[config.mk]
export PLATFORM = asap7
export DESIGN_NAME = alu_dispatch
export DESIGN_NICKNAME = d
export VERILOG_FILES = /design/src/rtl/alu_dispatch.sv
export SDC_FILE = /design/constraint.sdc
export NUM_CORES = 1
export LEC_CHECK = 0
export BUFFER_PORTS_ARGS = -buffer_cell BUFx2_ASAP7_75t_R
export CORE_UTILIZATION = 50
export CORNER = TC
export DETAILED_ROUTE_END_ITERATION = 16
export PLACE_DENSITY = 0.82
export SLEW_MARGIN = 25
export SYNTH_ARGS = -nofsm -noshare
export SYNTH_HDL_FRONTEND = slang
export SYNTH_SLANG_ARGS = --single-unit
[constraint.sdc]
# times in ps, capacitances in fF
create_clock -name clk -period 460 [get_ports clk]
set_clock_uncertainty 5 [all_clocks]
set_input_delay 46 -clock clk [delete_from_list [all_inputs] [get_ports clk]]
set_output_delay 46 -clock clk [all_outputs]
set_load 5 [all_outputs]
[src/rtl/alu_dispatch.sv]
// ============================================================================
// Module   : alu_dispatch
// Purpose  : Sequences one request at a time to an attached ALU unit, waits for
//            its done pulse (with a watchdog) and returns result plus flags.
// Revision : 1.0 - initial release
// ============================================================================
`default_nettype none

module alu_dispatch #(
    parameter int NUM_UNITS = 6,
    parameter int TIMEOUT   = 16
) (
    input  logic                   clk,
    input  logic                   reset,
    input  logic                   req_valid,
    output logic                   req_ready,
    input  logic [2:0]             req_op,
    input  logic [7:0]             req_a,
    input  logic [7:0]             req_b,
    output logic [NUM_UNITS-1:0]   unit_start,
    output logic [7:0]             unit_a,
    output logic [7:0]             unit_b,
    input  logic [NUM_UNITS-1:0]   unit_done,
    input  logic [16*NUM_UNITS-1:0] unit_res,
    output logic                   rsp_valid,
    input  logic                   rsp_ready,
    output logic [15:0]            rsp_res,
    output logic                   rsp_zero,
    output logic                   rsp_neg,
    output logic                   rsp_err
);

    typedef enum logic [1:0] {
        S_IDLE  = 2'd0,
        S_ISSUE = 2'd1,
        S_WAIT  = 2'd2,
        S_RESP  = 2'd3
    } state_t;

    localparam logic [7:0] c_timer_last = 8'(TIMEOUT - 1);

    state_t                 r_state;
    logic [2:0]             r_op;
    logic [7:0]             r_a;
    logic [7:0]             r_b;
    logic [7:0]             r_timer;
    logic [NUM_UNITS-1:0]   r_start;
    logic                   r_req_ready;
    logic                   r_rsp_valid;
    logic [15:0]            r_rsp_res;
    logic                   r_rsp_zero;
    logic                   r_rsp_neg;
    logic                   r_rsp_err;

    logic [NUM_UNITS-1:0]   w_req_onehot;
    logic                   w_op_ok;
    logic                   w_sel_done;
    logic [15:0]            w_sel_res;
    logic [7:0]             w_timer_inc;

    // Request decode and selection of the in-flight unit's done/result lane;
    // lanes of every other unit never reach the capture logic.
    always_comb begin
        w_req_onehot = '0;
        w_op_ok      = 1'b0;
        w_sel_done   = 1'b0;
        w_sel_res    = '0;
        for (int i = 0; i < NUM_UNITS; i++) begin
            if (req_op == 3'(i)) begin
                w_req_onehot[i] = 1'b1;
                w_op_ok         = 1'b1;
            end
            if (r_op == 3'(i)) begin
                w_sel_done = unit_done[i];
                w_sel_res  = unit_res[16*i +: 16];
            end
        end
    end

    assign w_timer_inc = r_timer + 8'd1;

    always_ff @(posedge clk or negedge reset) begin
        if (!reset) begin
            r_state     <= S_IDLE;
            r_op        <= '0;
            r_a         <= '0;
            r_b         <= '0;
            r_timer     <= '0;
            r_start     <= '0;
            r_req_ready <= 1'b1;
            r_rsp_valid <= 1'b0;
            r_rsp_res   <= '0;
            r_rsp_zero  <= 1'b0;
            r_rsp_neg   <= 1'b0;
            r_rsp_err   <= 1'b0;
        end else begin
            case (r_state)
                S_IDLE: begin
                    if (req_valid) begin
                        r_op        <= req_op;
                        r_a         <= req_a;
                        r_b         <= req_b;
                        r_req_ready <= 1'b0;
                        if (w_op_ok) begin
                            r_start <= w_req_onehot;
                            r_state <= S_ISSUE;
                        end else begin
                            r_rsp_res   <= '0;
                            r_rsp_zero  <= 1'b0;
                            r_rsp_neg   <= 1'b0;
                            r_rsp_err   <= 1'b1;
                            r_rsp_valid <= 1'b1;
                            r_state     <= S_RESP;
                        end
                    end
                end
                S_ISSUE: begin
                    r_start <= '0;
                    r_timer <= '0;
                    r_state <= S_WAIT;
                end
                S_WAIT: begin
                    // Done is checked first so a coincident timeout still returns data.
                    if (w_sel_done) begin
                        r_rsp_res   <= w_sel_res;
                        r_rsp_zero  <= (w_sel_res == 16'd0);
                        r_rsp_neg   <= w_sel_res[15];
                        r_rsp_err   <= 1'b0;
                        r_rsp_valid <= 1'b1;
                        r_state     <= S_RESP;
                    end else begin
                        r_timer <= w_timer_inc;
                        if (w_timer_inc == c_timer_last) begin
                            r_rsp_res   <= '0;
                            r_rsp_zero  <= 1'b0;
                            r_rsp_neg   <= 1'b0;
                            r_rsp_err   <= 1'b1;
                            r_rsp_valid <= 1'b1;
                            r_state     <= S_RESP;
                        end
                    end
                end
                S_RESP: begin
                    if (rsp_ready) begin
                        r_rsp_valid <= 1'b0;
                        r_req_ready <= 1'b1;
                        r_state     <= S_IDLE;
                    end
                end
                default: begin
                    r_state <= S_IDLE;
                end
            endcase
        end
    end

    assign req_ready  = r_req_ready;
    assign unit_start = r_start;
    assign unit_a     = r_a;
    assign unit_b     = r_b;
    assign rsp_valid  = r_rsp_valid;
    assign rsp_res    = r_rsp_res;
    assign rsp_zero   = r_rsp_zero;
    assign rsp_neg    = r_rsp_neg;
    assign rsp_err    = r_rsp_err;

endmodule

`default_nettype wire

==> results of run 1 <==
==> placed cells by master (no fill, tap or decap), types with 7 or more instances in the layout <==
master       synthesis  routed
AO22x1              11      11
OAI22x1             14      14
AO21x1              62      62
TIEHIx1              1      55
AND3x1              16      16
DFFASRHQNx1         55      55
AOI21x1             12      12
AO32x1              12      12
INVx1               59      59
NAND2x1              7       7
AND2x2              38      38
BUFx2               21     197
OAI21x1              9       9
NOR2x1              27      27
OA21x2               8       8
==> layer usage <==
layer / track usage, % / wire [um] / vias to the layer above
M3: 20.9 / 632 / 408
M5: 5.70 / 119 / 0
M4: 3.31 / 162 / 124
M2: 23.6 / 434 / 2439
M1: - / - / 1783
M7: 0 / 0 / -
M6: 0 / 0 / 0
==> worst paths after layout <==
kind,start,end,depth (start not counted)
worst max-delay path,r_op[1]$_DFFE_PN0P_,rsp_res[15]$_DFFE_PN0P_,8
worst min-delay path,req_a[3],unit_a[3]$_DFFE_PN0P_,3
worst max register to register,r_op[1]$_DFFE_PN0P_,rsp_res[15]$_DFFE_PN0P_,8
worst min register to register,unit_start[4]$_DFFE_PN0P_,unit_start[4]$_DFFE_PN0P_,1
max in group asynchronous,reset,r_state[0]$_DFFE_PN0P_,4
min in group asynchronous,reset,unit_a[7]$_DFFE_PN0P_,4
==> cell families after synthesis <==
kind of cell / Yosys count / synth area share (%)
AOI/OAI and AO/OA: 140 / 30.6
and+or+nand+nor: 113 / 20.1
buffers and inverters: 81 / 8.53
DFF: 55 / 40.7
other: 1 / 0.0853
==> sequential cells by signal, summed over array words and instances, names as in the netlist <==
name        count
rsp_res        16
r_timer         8
unit_a          8
unit_b          8
unit_start      6
r_op            3
r_state         2
req_ready       1
rsp_err         1
rsp_valid       1
rsp_zero        1
==> where the power goes <==
part	internal, mW	switching, mW
registers	0.107	0.000147
clock network	0.0162	0.0506
logic	0.0207	0.0154
==> synth_stat cells (all sizes together) <==
master,instances,area [sq um]
OA21,8,0.816
BUF,22,1.79
AOI21,12,1.40
AO222,6,1.05
NOR2,28,2.51
OR3,3,0.277
NOR3,1,0.160
OR2,6,0.525
AO21,62,5.42
AO33,1,0.146
INV,59,2.58
OAI22,14,2.04
AO32,12,1.40
AOI221,3,0.612
AND5,2,0.233
AND4,6,0.612
AO22,11,1.44
AND2,38,3.32
NAND2,7,0.612
TIEHI,1,0.0437
OAI21,9,1.05
OR5,2,0.233
OR4,4,0.408
AOI211,1,0.175
AO221,1,0.146
DFFASRHQN,55,20.8
AND3,16,1.40
==> repair_timing <==
| action | in CTS | in global routing |
|---|---|---|
| endpoints found under the hold margin | 20 | 18 |
| hold buffers | 20 | 5 |
| gates resized for setup | 0 | 0 |
==> worst reg2reg max path, delay by kind of cell (launching register included) <==
family | cells | stage delay, ps
compound gates | 5 | 164
simple gates | 1 | 45
flops | 1 | 97
buf+inv | 2 | 103
==> through the flow <==
step | cell area, sq um | total power, mW
6_report | 69.9 | 0.210
5_1_grt | 69.9 | 0.216
4_1_cts | 69.0 | 0.209
3_5_place_dp | 66.8 | 0.143
3_3_place_gp | 66.8 | 0.143
2_1_floorplan | 53.6 | 0.120
==> layout make-up <==
type	count	share of cell area [%]
Tie cell	55	3.44
Sequential cell	55	29.8
Clock buffer	5	0.522
Tap cell	74	3.09
Clock inverter	3	0.480
Inverter	59	3.69
Multi-Input combinational cell	253	37.2
Timing Repair Buffer	201	21.7
==> summary.md, run 1 <==
| Metric | Value |
|---|---|
| N_diodes | `0` |
| Worst slew margin | `63.5%` |
| Setup slack, reg-to-reg | `around 26 ps` |
| Arrival time at the worst endpoint | `471 ps` |
| CTS tree | `built` |
| Grt total ovfl | `0` |
| PwrDens | `3010 mW/mm^2` |
| Buf/Inv on CP | `2` |
| Initial Util | `50.8%` |
| DRC | `0` |
| Worst Tran Pin Value | `117 ps` |
| Fin. Hold Viols | `0` |
| Post-Syn Instances | `390` |
| WL/cell | `1.91 um` |
| Slowest-stage cell, CP | `DFFASRHQNx1` |
| FMAX | `2310 MHz` |
| Most used cell, CP | `AOI21x1` |
| Crit path launch type | `flop` |
| Crit-path cells | `INVx1, AO21x1, AO222x2, OR2x2, AOI21x1, AOI21x1, BUFx3, OAI22x1` |
| Share of cells above drive strength 1 | `42.8%` |
| Top cell family by delay on the critical path | `compound AO/OA/AOI/OAI gates` |
| Core Util, Final | `69.2%` |
| Final nets | `755` |
| Final min period | `roughly 430 ps` |
| Die height | `12.1 um` |
| Critical Path RT | `497 ps` |
| Register area share after synthesis | `40.7%` |
| CTS clk-pin slew, worst paths | `57 ps` |
| Ys Warns | `1` |
| Final Wtd Congestion | `0.591` |
| Clock sink count | `55` |
| Post-CTS Setup Inserts | `0` |
| Hold Worst Slack | `approximately 3.6 ps` |
| Max incr delay on CP | `97 ps` |
| DR iter-0 viols | `approximately 110` |
| Leakage | `~64 nW` |
| First-pass GRT wire length | `2120 um` |
| Die ar. | `147 sq um` |
| Yosys cell types | `30` |
| Antenna viol nets, final | `0` |
| Vias | `4754` |
| Port bufs | `167` |
| Multi-input gate area | `26.0 sq um` |
| # H-tree levels | `2` |
| Crit Path Class | `flop to flop` |
| DR pass1 iterations | `4` |
| Die Wd | `12.1 um` |
| Setup slack at placement | `41.0 ps` |
| RSZ-0062 raised after global routing | `false` |
| I/O pin count | `about 170` |
| Final WL | `1350 um` |
| Fillers | `537` |
| Global Route Usage Sum | `10.8%` |
| Clk buf depth | `2` |
| Max Slew Vio Count | `0` |
| Clock Latency Late Sink | `a little over 60 ps` |
| Clock Tree Root | `BUFx2` |
| Area delta synth->final | `36.3%` |
| Via-to-Cell Ratio | `6.74` |
| FF+latch area | `20.8 sq um` |
| Peak VDD IR | `1.63 mV` |
| Post-Layout Cell Count | `705` |
| Max FO, Critical Path | `17` |
| Flops & latches, synth | `between 50 and 60` |
| Period utilisation layout | `94.3%` |
| # setup viols final | `0` |
| Detail Placement HPWL | `1080 um` |
| Row cnt | `37` |
| Setup WS post-layout | `26.2 ps` |
| Crit. End Element | `flop` |
| Hold/Removal Path Class | `input port to flop` |
| Mapped cell area | `51.3 sq um` |
| Largest net degree at the start of global routing | `56` |
| Setup TNS | `0 ps` |
| Status | `completed` |
| Vias in the first global route | `4590` |
| Core ar. | `101 sq um` |
| Placed Cells | `670` |
| Syn_area_per_cell | `0.131 sq um` |
| CTS Buf Count | `5` |
| Maxcap violations | `0` |
No activity file was read; power rests on OpenSTA's default activity.
==> inputs of run 2 (changes only) <==
BUFFER_PORTS_ARGS = -buffer_cell BUFx4_ASAP7_75t_R   (was -buffer_cell BUFx2_ASAP7_75t_R)
==> run 2 against run 1 <==
  * Clock power shrank 5.1%
  * First-iteration DRC count rose by 8.3%
  * Via count decreased by 1.7%
  * Critical path type unchanged
  * Sequential power about the same
==> summary.md, run 2 (same netlist as run 1, synthesis figures left out) <==
| Metric | Value |
|---|---|
| Status | `completed` |
| Die Wd | `12.1 um (unchanged)` |
| Hold Worst Slack | `4.02 ps (+0.394 ps)` |
| FF+latch area | `20.8 sq um (unchanged)` |
| Leakage | `73.4 nW (+15%)` |
| WL/cell | `2.00 um (+4.7%)` |
| Vias in the first global route | `4535 (-1.2%)` |
| Hold/Removal Path Class | `input port to flop` |
| Via-to-Cell Ratio | `6.70 (-0.60%)` |
| Clock sink count | `55 (unchanged)` |
| Crit. End Element | `flop` |
| First-pass GRT wire length | `2180 um (+2.8%)` |
| Final Wtd Congestion | `0.581 (-1.7%)` |
| Post-CTS Setup Inserts | `0 (unchanged)` |
| Final min period | `398 ps (-35.9 ps)` |
| DR iter-0 viols | `117 (+8.3%)` |
| Port bufs | `167 (unchanged)` |
| Grt total ovfl | `0 (unchanged)` |
| Largest net degree at the start of global routing | `56 (unchanged)` |
| Post-Layout Cell Count | `697 (-1.1%)` |
| # H-tree levels | `2 (unchanged)` |
| Crit Path Class | `flop to flop` |
| Multi-input gate area | `26.0 sq um (unchanged)` |
| Post-CTS Resized | `0 (unchanged)` |
| Worst Tran Pin Value | `144 ps (+26.9 ps)` |
| Crit path launch type | `flop` |
| Final Cell Area | `73.9 sq um (+5.8%)` |
| Maxcap violations | `0 (unchanged)` |
| Clock Tree Root | `BUFx2` |
| Fillers | `539 (+0.37%)` |
| Core Util, Final | `73.2% (+4.0 points)` |
| Tot Pwr | `215 uW (+2.3%)` |
| FMAX | `2510 MHz (+9.0%)` |
| Max FO, Critical Path | `25 (+8)` |
| Critical Path RT | `495 ps (-2 ps)` |
| Arrival time at the worst endpoint | `433 ps (-38 ps)` |
| Global Route Usage Sum | `11.4% (+0.54 points)` |
| Area delta synth->final | `44.1%` |
| Final WL | `1400 um (+3.6%)` |
| I/O pin count | `168 (unchanged)` |
| Clk buf depth | `2 (unchanged)` |
| RSZ-0062 raised after global routing | `false` |
| N_diodes | `0 (unchanged)` |
| Clock Latency Late Sink | `61 ps (about the same)` |
| Hold buffer count at CTS | `15 (-25%)` |
| Period utilisation layout | `86.5% (-7.8 points)` |
| Worst slew margin | `55.1% (-8.4 points)` |
| Detail Placement HPWL | `1150 um (+5.7%)` |
| DRC | `0 (unchanged)` |
| Die ar. | `147 sq um (unchanged)` |
| Share of cells above drive strength 1 | `42.1% (-0.73 points)` |
| Antenna viol nets, final | `0 (unchanged)` |
| Initial Util | `50.8% (unchanged)` |
| PwrDens | `2910 mW/mm^2 (-3.3%)` |
| Die height | `12.1 um (unchanged)` |
| Vias | `4672 (-1.7%)` |
| Setup slack at placement | `75.3 ps (+34.2 ps)` |
| Core ar. | `101 sq um (unchanged)` |
| Dpl cell area | `71.6 sq um (+7.2%)` |
| CTS clk-pin slew, worst paths | `55 ps (-2 ps)` |
| # setup viols final | `0 (unchanged)` |
| CTS Buf Count | `5 (unchanged)` |
| Max reg flops | `16 (unchanged)` |
| Fin. Hold Viols | `0 (unchanged)` |
| Max Slew Vio Count | `0 (unchanged)` |
| Placed Cells | `670 (unchanged)` |
| Row cnt | `37 (unchanged)` |
| Peak VDD IR | `1.75 mV (+7.2%)` |
| DR pass1 iterations | `4 (unchanged)` |
| Setup WS post-layout | `62.1 ps (+35.9 ps)` |
| Setup TNS | `0 ps (unchanged)` |
| Most frequent cells in the layout | `167 x BUFx4, 62 x AO21x1, 59 x INVx1` |
| Setup slack, reg-to-reg | `62 ps (+36 ps)` |
| Final nets | `747 (-1.1%)` |
| CTS tree | `built` |
| Most common cell after layout, fill and taps aside | `BUFx4` |
run 2: cell types whose count changed in the layout (fill, tap and decap cells not counted), sizes merged:
cell | previous run | this run
BUF | 206 | 198
CKINVDC | 0 | 1
INV | 62 | 61
run 2: layer usage:
metal	wire length, um	vias up	global-route usage (%)	part of all wire [%]
M3	658	388	22.0	47
M6	0	0	0	0
M2	452	2401	24.5	32
M4	153	116	3.28	11
M7	0	-	0	0
M1	-	1767	-	-
M5	131	0	6.34	9.4
run 2: area by class of cell:
| cell class | instances | share of cell area, % |
|---|---|---|
| timing repair buffer | 193 | 25.8 |
| clock buffer | 5 | 0.493 |
| multi-input combinational | 253 | 35.2 |
| clock inverter | 3 | 0.651 |
| tap | 74 | 2.92 |
| tie | 55 | 3.26 |
| sequential | 55 | 28.2 |
| inverter | 59 | 3.49 |
run 2: critical path: stages (launching register included):
cell	delay, ps
DFFASRHQNx1	71
BUFx3	42
AND2x2	32
AO21x1	21
AO222x2	46
OR2x2	45
AOI21x1	31
AOI21x1	14
BUFx3	40
OAI22x1	21
run 2: power by group:
| part | internal, mW | switching (mW) | total [mW] |
|---|---|---|---|
| sequential | 0.107 | 0.000154 | 0.107 |
| clock | 0.0151 | 0.0483 | 0.0634 |
| combinational | 0.0295 | 0.0147 | 0.0443 |
run 2: path summary, 6_finish.rpt:
check | startpoint | endpoint | cells past startpoint
max in group asynchronous | reset | req_ready$_DFFE_PN1P_ | 2
setup reg to reg | r_op[1]$_DFFE_PN0P_ | rsp_res[13]$_DFFE_PN0P_ | 9
hold reg to reg | unit_start[0]$_DFFE_PN0P_ | unit_start[0]$_DFFE_PN0P_ | 1
setup / recovery | r_op[1]$_DFFE_PN0P_ | rsp_res[13]$_DFFE_PN0P_ | 9
hold / removal | req_op[1] | r_op[1]$_DFFE_PN0P_ | 2
min in group asynchronous | reset | unit_a[0]$_DFFE_PN0P_ | 2
